--- config.mk ---
export PLATFORM = ihp-sg13g2
export DESIGN_NAME = velocity_cell_reader_flat
export DESIGN_NICKNAME = d
export VERILOG_FILES = /design/src/rtl/velocity_cell_reader_if.sv /design/src/rtl/velocity_cell_reader.sv /design/src/flat_wrapper.sv
export SDC_FILE = /design/constraint.sdc
export NUM_CORES = 1
export LEC_CHECK = 0
export BUFFER_PORTS_ARGS = -buffer_cell sg13g2_buf_2
export CELL_PAD_IN_SITES_DETAIL_PLACEMENT = 1
export CELL_PAD_IN_SITES_GLOBAL_PLACEMENT = 2
export CORE_UTILIZATION = 41
export DETAILED_ROUTE_END_ITERATION = 8
export PLACE_DENSITY = 0.95
export SLEW_MARGIN = 20
export SYNTH_ARGS = -nofsm -noshare
export SYNTH_HDL_FRONTEND = slang
export SYNTH_SLANG_ARGS = --single-unit
--- constraint.sdc ---
create_clock -name clock -period 2.6 [get_ports clock]
set_clock_uncertainty 0.15 [all_clocks]
set_input_delay 0.26 -clock clock [delete_from_list [all_inputs] [get_ports clock]]
set_output_delay 0.26 -clock clock [all_outputs]
set_load 0.1 [all_outputs]
--- src/rtl/velocity_cell_reader_if.sv ---
// rtl/velocity_cell_reader_if.sv - velocity RAM read port and particle stream bundle
interface velocity_cell_reader_if #(
    parameter int DATA_WIDTH = 96,
    parameter int ADDR_WIDTH = 8
);
    logic [ADDR_WIDTH-1:0] mem_address;
    logic                  mem_rden;
    logic                  mem_wren;
    logic [DATA_WIDTH-1:0] mem_q;

    logic                  out_valid;
    logic                  out_ready;
    logic [DATA_WIDTH-1:0] out_data;
    logic [ADDR_WIDTH-1:0] out_index;
    logic                  out_last;

    modport master (
        output mem_address,
        output mem_rden,
        output mem_wren,
        input  mem_q,
        output out_valid,
        input  out_ready,
        output out_data,
        output out_index,
        output out_last
    );

    modport slave (
        input  mem_address,
        input  mem_rden,
        input  mem_wren,
        output mem_q,
        input  out_valid,
        output out_ready,
        input  out_data,
        input  out_index,
        input  out_last
    );
endinterface

--- src/rtl/velocity_cell_reader.sv ---
// rtl/velocity_cell_reader.sv - reads a cell's particle count then streams its velocity words
module velocity_cell_reader #(
    parameter int DATA_WIDTH   = 96,
    parameter int PARTICLE_NUM = 220,
    parameter int ADDR_WIDTH   = 8
) (
    input  logic                  clock,
    input  logic                  rst_n,
    input  logic                  start,
    output logic                  busy,
    output logic                  done,
    output logic [ADDR_WIDTH-1:0] particle_count,
    output logic                  count_err,
    velocity_cell_reader_if.master bus
);

    localparam logic [ADDR_WIDTH-1:0] MAX_COUNT = ADDR_WIDTH'(PARTICLE_NUM - 1);
    localparam logic [ADDR_WIDTH-1:0] ONE       = ADDR_WIDTH'(1);

    typedef enum logic [2:0] {
        ST_IDLE,
        ST_RD_CNT,
        ST_WAIT_CNT,
        ST_STREAM,
        ST_FIN
    } state_t;

    state_t                state;
    logic [ADDR_WIDTH-1:0] next_rd_addr;
    logic [ADDR_WIDTH-1:0] addr_hold;
    logic                  inflight;
    logic [ADDR_WIDTH-1:0] inflight_addr;

    // Two-entry skid FIFO holding returned words tagged with their address.
    logic [DATA_WIDTH-1:0] fifo_data  [2];
    logic [ADDR_WIDTH-1:0] fifo_index [2];
    logic                  wr_ptr;
    logic                  rd_ptr;
    logic [1:0]            fifo_count;

    logic [ADDR_WIDTH-1:0] raw_count;
    logic [ADDR_WIDTH-1:0] clamped_count;
    logic                  out_valid_int;
    logic                  out_last_int;
    logic                  pop;
    logic [2:0]            occ_next;
    logic                  issue;

    // Count clamping from the word returned for address 0.
    always_comb begin
        raw_count     = bus.mem_q[ADDR_WIDTH-1:0];
        clamped_count = (raw_count > MAX_COUNT) ? MAX_COUNT : raw_count;
    end

    // Stream head, handshake and read-issue decision; a read is issued only
    // when the FIFO is guaranteed to have room for it when it returns.
    always_comb begin
        out_valid_int = (fifo_count != 2'd0);
        out_last_int  = out_valid_int && (fifo_index[rd_ptr] == particle_count);
        pop           = out_valid_int && bus.out_ready;
        occ_next      = {1'b0, fifo_count} + {2'b00, inflight} - {2'b00, pop};
        issue         = (state == ST_STREAM) && (next_rd_addr <= particle_count)
                        && (occ_next < 3'd2);
    end

    // RAM port drive; the address holds its last value when no read is issued.
    always_comb begin
        bus.mem_wren = 1'b0;
        bus.mem_rden = (state == ST_RD_CNT) || issue;
        if (state == ST_RD_CNT) begin
            bus.mem_address = '0;
        end else if (issue) begin
            bus.mem_address = next_rd_addr;
        end else begin
            bus.mem_address = addr_hold;
        end
    end

    // Stream outputs come straight from the FIFO head.
    always_comb begin
        bus.out_valid = out_valid_int;
        bus.out_data  = fifo_data[rd_ptr];
        bus.out_index = fifo_index[rd_ptr];
        bus.out_last  = out_last_int;
    end

    // Control FSM with registered busy/done/count/err.
    always_ff @(posedge clock) begin
        if (!rst_n) begin
            state          <= ST_IDLE;
            busy           <= 1'b0;
            done           <= 1'b0;
            particle_count <= '0;
            count_err      <= 1'b0;
            next_rd_addr   <= '0;
        end else begin
            case (state)
                ST_IDLE: begin
                    done <= 1'b0;
                    if (start) begin
                        state     <= ST_RD_CNT;
                        busy      <= 1'b1;
                        count_err <= 1'b0;
                    end
                end
                ST_RD_CNT: begin
                    state <= ST_WAIT_CNT;
                end
                ST_WAIT_CNT: begin
                    particle_count <= clamped_count;
                    if (raw_count > MAX_COUNT) begin
                        count_err <= 1'b1;
                    end
                    if (clamped_count == '0) begin
                        state <= ST_FIN;
                        done  <= 1'b1;
                    end else begin
                        state        <= ST_STREAM;
                        next_rd_addr <= ONE;
                    end
                end
                ST_STREAM: begin
                    if (issue) begin
                        next_rd_addr <= next_rd_addr + ONE;
                    end
                    if (pop && out_last_int) begin
                        state <= ST_FIN;
                        done  <= 1'b1;
                    end
                end
                ST_FIN: begin
                    state <= ST_IDLE;
                    done  <= 1'b0;
                    busy  <= 1'b0;
                end
                default: begin
                    state <= ST_IDLE;
                end
            endcase
        end
    end

    // Address hold, in-flight tracking and FIFO push/pop.
    always_ff @(posedge clock) begin
        if (!rst_n) begin
            addr_hold     <= '0;
            inflight      <= 1'b0;
            inflight_addr <= '0;
            wr_ptr        <= 1'b0;
            rd_ptr        <= 1'b0;
            fifo_count    <= 2'd0;
            fifo_data[0]  <= '0;
            fifo_data[1]  <= '0;
            fifo_index[0] <= '0;
            fifo_index[1] <= '0;
        end else begin
            addr_hold <= bus.mem_address;
            inflight  <= issue;
            if (issue) begin
                inflight_addr <= next_rd_addr;
            end
            if (inflight) begin
                fifo_data[wr_ptr]  <= bus.mem_q;
                fifo_index[wr_ptr] <= inflight_addr;
                wr_ptr             <= ~wr_ptr;
            end
            if (pop) begin
                rd_ptr <= ~rd_ptr;
            end
            fifo_count <= occ_next[1:0];
        end
    end

endmodule

--- src/flat_wrapper.sv ---
// flat-port wrapper written by rule: the top's interface ports become plain ports
module velocity_cell_reader_flat 
#(
    parameter int DATA_WIDTH   = 96,
    parameter int PARTICLE_NUM = 220,
    parameter int ADDR_WIDTH   = 8
)
  (clock, rst_n, start, busy, done, particle_count, count_err, bus_mem_address, bus_mem_rden, bus_mem_wren, bus_mem_q, bus_out_valid, bus_out_ready, bus_out_data, bus_out_index, bus_out_last);
  velocity_cell_reader_if #(.DATA_WIDTH(DATA_WIDTH), .ADDR_WIDTH(ADDR_WIDTH)) bus_i ();
  input  logic clock;
  input  logic rst_n;
  input  logic start;
  output logic busy;
  output logic done;
  output logic [ADDR_WIDTH-1:0] particle_count;
  output logic count_err;
  output wire logic [$bits(bus_i.mem_address)-1:0] bus_mem_address;
  output wire logic [$bits(bus_i.mem_rden)-1:0] bus_mem_rden;
  output wire logic [$bits(bus_i.mem_wren)-1:0] bus_mem_wren;
  input wire logic [$bits(bus_i.mem_q)-1:0] bus_mem_q;
  output wire logic [$bits(bus_i.out_valid)-1:0] bus_out_valid;
  input wire logic [$bits(bus_i.out_ready)-1:0] bus_out_ready;
  output wire logic [$bits(bus_i.out_data)-1:0] bus_out_data;
  output wire logic [$bits(bus_i.out_index)-1:0] bus_out_index;
  output wire logic [$bits(bus_i.out_last)-1:0] bus_out_last;
  assign bus_mem_address = bus_i.mem_address;
  assign bus_mem_rden = bus_i.mem_rden;
  assign bus_mem_wren = bus_i.mem_wren;
  assign bus_i.mem_q = bus_mem_q;
  assign bus_out_valid = bus_i.out_valid;
  assign bus_i.out_ready = bus_out_ready;
  assign bus_out_data = bus_i.out_data;
  assign bus_out_index = bus_i.out_index;
  assign bus_out_last = bus_i.out_last;
  velocity_cell_reader #(.DATA_WIDTH(DATA_WIDTH), .PARTICLE_NUM(PARTICLE_NUM), .ADDR_WIDTH(ADDR_WIDTH)) u_core (.clock(clock), .rst_n(rst_n), .start(start), .busy(busy), .done(done), .particle_count(particle_count), .count_err(count_err), .bus(bus_i));
endmodule
== Word level (Yosys, flattened, before mapping) ==
Memory sizes are Yosys's and may differ from the RTL's. A register that Yosys moved wholly into a read port is not among the register bits.
Cells that the tools add are included.
Operators by class
  $add $sub $neg: 3
  multipliers: 0
  div/mod/pow operators: 0
  order comparisons: 3
  equality and inequality tests: 11
  shift operators: 0
  multiplexer cells: 32
  bitwise gates (word level): 2
  reductions and logical operators: 21
Operator list (number)
  two-way mux 96 bit: 1
  OR reduction 96 bit: 1
  two-way mux 8 bit: 6
  two-way mux 1 bit: 17
  case mux 8 bit (2 select lines): 1
  case mux 3 bit (4 select lines): 1
  two-way mux 3 bit: 3
  AND reduction 3 bit: 3
  adder 8 x 1 -> 8 bit (second input constant): 1
  equality test 8 bit: 1
  greater-than comparator 8 bit (second input constant): 1
  less-or-equal comparator 8 bit: 1
  zero test 8 bit: 1
  nonzero test 2 bit: 4
  OR reduction 8 bit: 1
  equality test 3 x 2 -> 1 bit (second input constant): 2
  inequality test 2 x 1 -> 1 bit (second input constant): 3
  inequality test 2 bit (second input constant): 3
  logical AND 1 bit: 5
  case mux 1 bit (2 select lines): 2
  AND reduction 2 bit: 2
  adder 2 x 1 -> 3 bit: 1
  equality test 3 x 1 -> 1 bit (second input constant): 1
  equality test 3 bit (second input constant): 1
  other kinds (8): 9
Storage, ports and cells
  flip-flop bits (word level): 43
  latch bits: 0
  memory bits (writable): 208
  memory bits (read-only): 0
  bits of input ports: 100
  output and inout port bits: 127
  word-level logic and storage cells: 86
  memories kept: 2
Memories
  u_core.fifo_data: words 2, width 96, read ports 1, clocked after memory_dff 1, write ports 2, RTL line velocity_cell_reader.sv:35  | logic [DATA_WIDTH-1:0] fifo_data [2];
  u_core.fifo_index: words 2, width 8, read ports 1, clocked after memory_dff 1, write ports 2, RTL line velocity_cell_reader.sv:36  | logic [ADDR_WIDTH-1:0] fifo_index [2];

== Logic depth before layout (Yosys ltp) ==
Gate-level depths: netlist of the first run.
  word-level depth: 7
  mapped depth: 10
  gate-level depth less buffers: 7

== Least setup slack after synthesis of the first run ==
No wires, ideal clock.
  path type: register to output
  start: reg u_core.particle_count[4]
  end: out bus_mem_address[0]
  data arrival time: 2.174 ns
  required time: 2.190 ns
  slack: 0.016 ns
  cell stages (with the launch flop): 10
  path buffers: 2
  cells stage by stage: dfrbpq_1 > xor2_1 > nor4_2 > a21oi_1 > o21ai_1 > a21oi_2 > buf_8 > nand2b_1 > buf_4 > o21ai_1
On the way
  word-level cells in the longest chain between the ends: 5
Ends and longest elaborated chain
  start, declared: RTL line velocity_cell_reader.sv:12  | output logic [ADDR_WIDTH-1:0] particle_count,
  start signal, assigned: RTL line velocity_cell_reader.sv:110  | particle_count <= clamped_count;
  less-or-equal comparator 8 bit: RTL line velocity_cell_reader.sv:62  | issue = (state == ST_STREAM) && (next_rd_addr <= particle_count)
  logical AND 1 bit: RTL line velocity_cell_reader.sv:62
  logical AND 1 bit: RTL line velocity_cell_reader.sv:63  | && (occ_next < 3'd2);
  two-way mux 8 bit: RTL line velocity_cell_reader.sv:72  | end else if (issue) begin
  two-way mux 8 bit: RTL line velocity_cell_reader.sv:70  | if (state == ST_RD_CNT) begin
  end, declared: RTL line flat_wrapper.sv:17  | output wire logic [$bits(bus_i.mem_address)-1:0] bus_mem_address;
No other way between the ends.

== Worst setup path in the final report of the first run ==
  start: reg u_core.next_rd_addr[6]
  end: out bus_mem_address[3]
On the way
  word-level cells in the longest chain between the ends: 5
Ends and longest elaborated chain
  start, declared: RTL line velocity_cell_reader.sv:29  | logic [ADDR_WIDTH-1:0] next_rd_addr;
  start signal, assigned: RTL line velocity_cell_reader.sv:124  | next_rd_addr <= next_rd_addr + ONE;
  less-or-equal comparator 8 bit: RTL line velocity_cell_reader.sv:62
  logical AND 1 bit: RTL line velocity_cell_reader.sv:62
  logical AND 1 bit: RTL line velocity_cell_reader.sv:63
  two-way mux 8 bit: RTL line velocity_cell_reader.sv:72
  two-way mux 8 bit: RTL line velocity_cell_reader.sv:70
No other way between the ends.

==> impl_metrics.py, run 1 <==
metrics = {
    "timing": {
        "rsz0062_at_grt": "no",
        "hold_violations": 0,
        "min_period_over_period_pct": 88.86,
        "holdWs_ns": 0.01850,
        "final-max-slew-violation-count": 0,
        "fmax_mhz": 432.8,
        "fin_tns_setup_ns": 0,
        "drv_fanout": 0,
        "setup_viol": 0,
        "layout_min_cycle_time_ns": 2.310,
        "slew_headroom_pct": 81.54,
        "tightest_slew_ns": 0.4629,
    },
    "synthesis": {
        "synth_seq_cells": 252,
        "yosys_warnings": 1,
        "synth_cell_type_count": 38,
        "synth.yosys.seq_area_share_pct": 57.25,
        "syn_avg_cell_area_sq_um": 17.75,
        "netlist_area_sq_um": 21570,
        "syn_inst": 1215,
    },
    "floorplanning": {
        "die_h_microns": 264.4,
        "die_w_microns": 264.4,
        "core_sq_um": 51930,
        "num_io_pins": 227,
        "start_util_pct": 41.53,
        "die-area_sq_um": 69880,
        "fp-row-count": 60,
        "tap-cell-count": 0,
    },
    "setup_path": {
        "crit_type": "register to output pin",
        "crit_path_end_kind": "output pin",
        "reg2reg_from": "u_core.particle_count[2]",
        "start_kind": "register",
        "worstPathRequired_ns": 2.19,
        "r2r-end": "u_core.next_rd_addr[3]",
        "r2r_cells": 10,
        "cp.arrival_ns": 1.90,
        "crit_path_top_delay_cell": "buf_2",
        "worst-path-max-fanout": 6,
        "max_stage_delay_ns": 0.24,
        "rrSetupSlack_ns": 0.56,
        "path_cells": "buf_1 -> xor2_1 -> nor4_2 -> a21oi_1 -> o21ai_1 -> a21oi_2 -> nand2b_1 -> buf_1 -> o21ai_1 -> buf_2",
    },
    "route": {
        "routedWlPerCell_microns": 28.01,
        "vias_per_cell": 5.461,
        "vias": 10080,
        "drc": 0,
        "drt_wl_total_microns": 51680,
        "antenna_left": 0,
        "drt_iter0_markers": 639,
        "dr.pass1.iters": 4,
    },
    "global_routing": {
        "antenna_found_initial": 0,
        "overflow": 0,
        "grt_use_total_pct": 9.711,
        "grt_max_degree": 9,
        "grt_pass1_vias": 11150,
        "grt_pass1_wl_microns": 80170,
    },
    "cts": {
        "cts_buffers": 41,
        "clkLatencyLatePin_ns": 0.29,
        "ctsHtreeMaxLevel": 3,
        "cts_tree": "built",
        "clock_path_buffers": 3,
        "numClockSinks": 252,
        "ctsRootBufferMaster": "buf_8",
        "clk_pin_slew_ns": 0.03,
    },
    "worst_hold_path": {
        "holdPathEnd": "u_core.fifo_data[1][57]",
        "whs_path_depth": 3,
        "hold_class": "input pin to register",
        "hp-start": "bus_mem_q[57]",
    },
    "layout": {
        "num_antenna_cells": 0,
        "mostFrequentLayoutCells": "dfrbpq_1, tiehi, buf_2",
        "drive_above_1_share_pct": 15.45,
        "nets": 1946,
        "area_delta_synth_final_pct": 32.09,
    },
    "run": {
        "maxCapViolations": 0,
    },
    "run_status": {
        "status": "finished, final reports clean",
    },
    "place": {
        "port_buffers": 225,
        "hpwl_microns": 38430,
        "place_congestion": 0.5387,
    },
    "power_and_ir_drop": {
        "ir_drop_v": 0.005798,
        "p_leak_nw": 1463,
        "power_density_nw_per_um2": 320.8,
    },
}
[per-stage QoR]
stage	setup slack [ns]	std cells	utilization [%]	cell area [sq um]	power (mW)
final	0.2897	1845	54.86	28490	9.139
after global routing	0.1171	1845	54.86	28490	9.357
after CTS	0.2776	1844	54.83	28470	9.147
after detailed placement	0.5949	1722	49.09	25490	5.896
after global placement	0.6818	1722	49.09	25490	5.889
after floorplan	0.01607	1466	-	23390	5.727
[metal layers]
metal	GRT usage [%]	wire, microns
Metal2	25.52	29920
Metal3	14.06	20490
Metal4	0.4626	1262
Metal5	0	0
[cell type report]
class	instances	area [sq um]
Clock buffer	41	1664
Clock inverter	1	10.89
Fill cell	3446	23440
Inverter	230	1252
Multi-Input combinational cell	635	7040
Sequential cell	252	12350
Tie cell	253	1836
Timing Repair Buffer	433	4340
[synth_stat cells (all sizes together)]
cell type,count,area share [%]
dfrbpq,252,57
inv,230,5.8
o21ai,137,5.8
nand3,125,5.3
mux2,107,9.0
a22oi,105,5.3
buf,96,4.2
nand2,36,1.2
nor2,22,0.76
a21oi,19,0.82
and2,12,0.51
xor2,12,0.81
nand2b,11,0.46
nor3,10,0.45
nor2b,7,0.29
nor4,7,0.45
a221oi,5,0.34
xnor2,5,0.34
nand4,4,0.20
a21o,2,0.12
and3,2,0.12
and4,2,0.14
nand3b,2,0.12
or2,1,0.042
or3,1,0.059
or4,1,0.067
tiehi,1,0.034
tielo,1,0.034
[worst max-delay path: cells and delay by family, from the launching register on]
kind | cells | cell delay, ns
AO/OA/AOI/OAI | 4 | 0.43
XOR/XNOR | 1 | 0.10
buffers and inverters | 3 | 0.54
flip-flops | 1 | 0.22
AND/OR/NAND/NOR | 2 | 0.32
[sequential cells by signal (all words and copies together) (netlist names), named ones only]
register	flops
u_core.fifo_data	192
u_core.fifo_index	16
u_core.addr_hold	8
u_core.inflight_addr	8
u_core.next_rd_addr	8
u_core.particle_count	8
u_core.state	3
u_core.fifo_count	2
u_core.busy	1
u_core.count_err	1
u_core.done	1
u_core.inflight	1
u_core.rd_ptr	1
u_core.wr_ptr	1
[worst max-delay path by stage]
| stage | endpoint | cells after the start | startpoint |
|---|---|---|---|
| 2_1_floorplan | bus_mem_address[0] | 9 | u_core.particle_count[4] |
| 3_3_place_gp | bus_mem_address[0] | 9 | u_core.particle_count[2] |
| 3_5_place_dp | bus_mem_address[3] | 10 | u_core.next_rd_addr[6] |
| 4_1_cts | bus_mem_address[3] | 10 | u_core.next_rd_addr[6] |
| 5_1_grt | bus_mem_address[5] | 9 | u_core.next_rd_addr[1] |
| 6_report | bus_mem_address[3] | 10 | u_core.next_rd_addr[6] |
[power breakdown]
group | internal (mW) | switching (mW)
clock | 2.04 | 1.15
sequential | 5.31 | 0.0255
combinational | 0.208 | 0.398
[logic make-up (layout without fill, tap and decap cells)]
group / Yosys count / count (layout) / synth area share (%)
other cells: 2 / 253 / 0.06731
compound gates: 268 / 268 / 12.33
flops: 252 / 252 / 57.25
simple gates: 243 / 243 / 10.16
xor+xnor: 17 / 17 / 1.144
mux: 107 / 107 / 9.003
buf+inv: 326 / 705 / 10.05
[timing repair]
item                                   in CTS  in global routing
endpoints found under the hold margin     136                  1
gates resized for setup                     0                  0
setup buffers                               0                  0
hold buffers                               80                  1
Note: power is estimated with default switching activity, not from simulation.
==> inputs of run 2 (changes only) <==
CORE_UTILIZATION = 38   (was 41)
PLACE_DENSITY = 0.92   (was 0.95)
clock period = 2.23 ns   (was 2.6 ns; I/O delays follow)
==> run 2 against run 1 <==
  * Worst hold slack better by 0.0053 ns
  * Register-to-register slack worse by 0.22 ns
  * Critical path depth is 1 lower
  * Die area is 6.8% higher
  * Sequential power is 17% higher
  * Utilization is 2.7 points lower
  * Combinational power is 20% higher
  * Power is 17% higher
  * Clock power is 17% higher
==> impl_metrics.py, run 2 (synthesis results as in run 1) <==
metrics = {
    "layout": {
        "largest_reg_flops": 192,
        "num_antenna_cells": 0,
        "final_common_cell": "tiehi",
        "area_delta_synth_final_pct": 34.74,
        "stdcell_area_sq_um": 29060,
        "nets": 1965,
        "mostFrequentLayoutCells": "tiehi, dfrbpq_1, inv_1",
        "reg_top3": "u_core.fifo_data (192), u_core.fifo_index (16)",
        "drive_above_1_share_pct": 16.20,
        "stdcell_count": 1864,
        "regMostFlops": "u_core.fifo_data",
    },
    "global_routing": {
        "grt_busiest_layer": "Metal2",
        "overflow": 0,
        "antenna_found_initial": 0,
        "grt_pass1_wl_microns": 80720,
        "grt_pass1_vias": 11000,
        "gr-usage-metal4_pct": 0.1780,
        "metal3_usage_pct": 13.12,
        "grt_use_total_pct": 9.193,
        "grt_max_degree": 9,
        "grtUsagemetal2_pct": 24.63,
    },
    "setup_path": {
        "max_stage_delay_ns": 0.23,
        "reg2reg_from": "u_core.particle_count[2]",
        "crit_path_end_kind": "output pin",
        "crit_path_top_delay_cell": "dfrbpq_2",
        "crit_type": "register to output pin",
        "crit_end": "bus_mem_address[4]",
        "critical_path.startpoint": "u_core.next_rd_addr[1]",
        "rrSetupSlack_ns": 0.34,
        "worst-path-max-fanout": 8,
        "path_cells": "inv_1 -> a221oi_1 -> a221oi_1 -> o21ai_1 -> a21oi_2 -> nand2b_2 -> buf_4 -> o21ai_1 -> buf_16",
        "start_kind": "register",
        "r2r_cells": 10,
        "r2r-end": "u_core.next_rd_addr[3]",
        "cp.arrival_ns": 1.74,
        "worstPathRequired_ns": 1.86,
    },
    "cts": {
        "clk_pin_slew_ns": 0.03,
        "clkLatencyLatePin_ns": 0.29,
        "ctsRootBufferMaster": "buf_8",
        "numClockSinks": 252,
        "cts_tree": "built",
        "cts_buffers": 41,
        "clock_path_buffers": 3,
        "ctsHtreeMaxLevel": 3,
    },
    "floorplanning": {
        "core_sq_um": 55680,
        "num_io_pins": 227,
        "tap-cell-count": 0,
        "die_w_microns": 273.2,
        "die-area_sq_um": 74660,
        "die_h_microns": 273.2,
        "fp-row-count": 62,
        "start_util_pct": 38.73,
    },
    "route": {
        "routedWlPerCell_microns": 28.34,
        "antenna_left": 0,
        "drt_wl_total_microns": 52820,
        "vias": 10080,
        "vias_per_cell": 5.408,
        "drt_iter0_markers": 435,
        "drc": 0,
        "dr.pass1.iters": 4,
    },
    "place": {
        "place_area_sq_um": 25800,
        "hpwl_microns": 39360,
        "dp.cells": 1727,
        "place_congestion": 0.5311,
        "port_buffers": 225,
    },
    "power_and_ir_drop": {
        "p_leak_nw": 1678,
        "power_density_nw_per_um2": 367.3,
        "power_mw": 10.67,
        "ir_drop_v": 0.01339,
    },
    "run_status": {
        "status": "finished, final reports clean",
    },
    "timing": {
        "hold_violations": 0,
        "slew_headroom_pct": 87.52,
        "final-max-slew-violation-count": 0,
        "layout_min_cycle_time_ns": 2.110,
        "fmax_mhz": 474.0,
        "setup_viol": 0,
        "min_period_over_period_pct": 94.61,
        "drv_fanout": 0,
        "rsz0062_at_grt": "no",
        "tightest_slew_ns": 0.3129,
    },
    "run": {
        "maxCapViolations": 0,
    },
    "worst_hold_path": {
        "hold_class": "input pin to register",
    },
}
run 2: power by group:
group,switching [mW],internal [mW]
combinational,0.467,0.260
sequential,0.0301,6.20
clock,1.33,2.38
run 2: layer usage:
metal | routed length, microns | vias to the layer above
Metal5 | 0 | -
Metal4 | 1077 | 0
Metal2 | 30880 | 4635
Metal1 | - | 5331
Metal3 | 20870 | 114
run 2: worst min-delay path by stage:
| stage | slack [ns] | startpoint | to | depth (start not counted) |
|---|---|---|---|---|
| 2_1_floorplan | 0.12 | u_core.fifo_data[1][0] | u_core.fifo_data[1][0] | 2 |
| 3_3_place_gp | 0.12 | u_core.busy | u_core.busy | 2 |
| 3_5_place_dp | 0.13 | u_core.fifo_data[1][68] | u_core.fifo_data[1][68] | 2 |
| 4_1_cts | 0.0002 | bus_mem_q[7] | u_core.particle_count[7] | 3 |
| 5_1_grt | 0.002 | bus_mem_q[7] | u_core.particle_count[7] | 3 |
| 6_report | 0.02 | bus_mem_q[7] | u_core.particle_count[7] | 3 |
run 2: timing repair:
item	in CTS	in global routing
endpoints found under the setup margin	5	21
endpoints found under the hold margin	185	0
setup buffers	1	0
gates resized for setup	1	12
pin swaps	1	3
hold buffers	94	0
run 2: layout make-up:
cell class | count | area, sq um
Clock inverter | 1 | 10.89
Inverter | 230 | 1252
Clock buffer | 41 | 1664
Sequential cell | 252 | 12370
Timing Repair Buffer | 452 | 4884
Tie cell | 253 | 1836
Multi-Input combinational cell | 635 | 7045
Fill cell | 3678 | 26620
run 2: stage by stage:
step	utilization [%]	setup TNS, ns	hold slack, ns	setup slack, ns
6_report	52.19	0	0.02379	0.1203
5_1_grt	52.19	0	0.001642	0.0008735
4_1_cts	52.13	0	0.0002160	0.02757
3_5_place_dp	46.34	0	0.1301	0.2676
3_3_place_gp	46.34	0	0.1224	0.3206
2_1_floorplan	-	-0.7077	0.1168	-0.09301
run 2: worst max-delay path, delay by kind of cell (launching register included):
family | cells | cell delay (ns)
compound gates | 5 | 0.75
buf+inv | 3 | 0.32
flops | 1 | 0.23
simple gates | 1 | 0.13
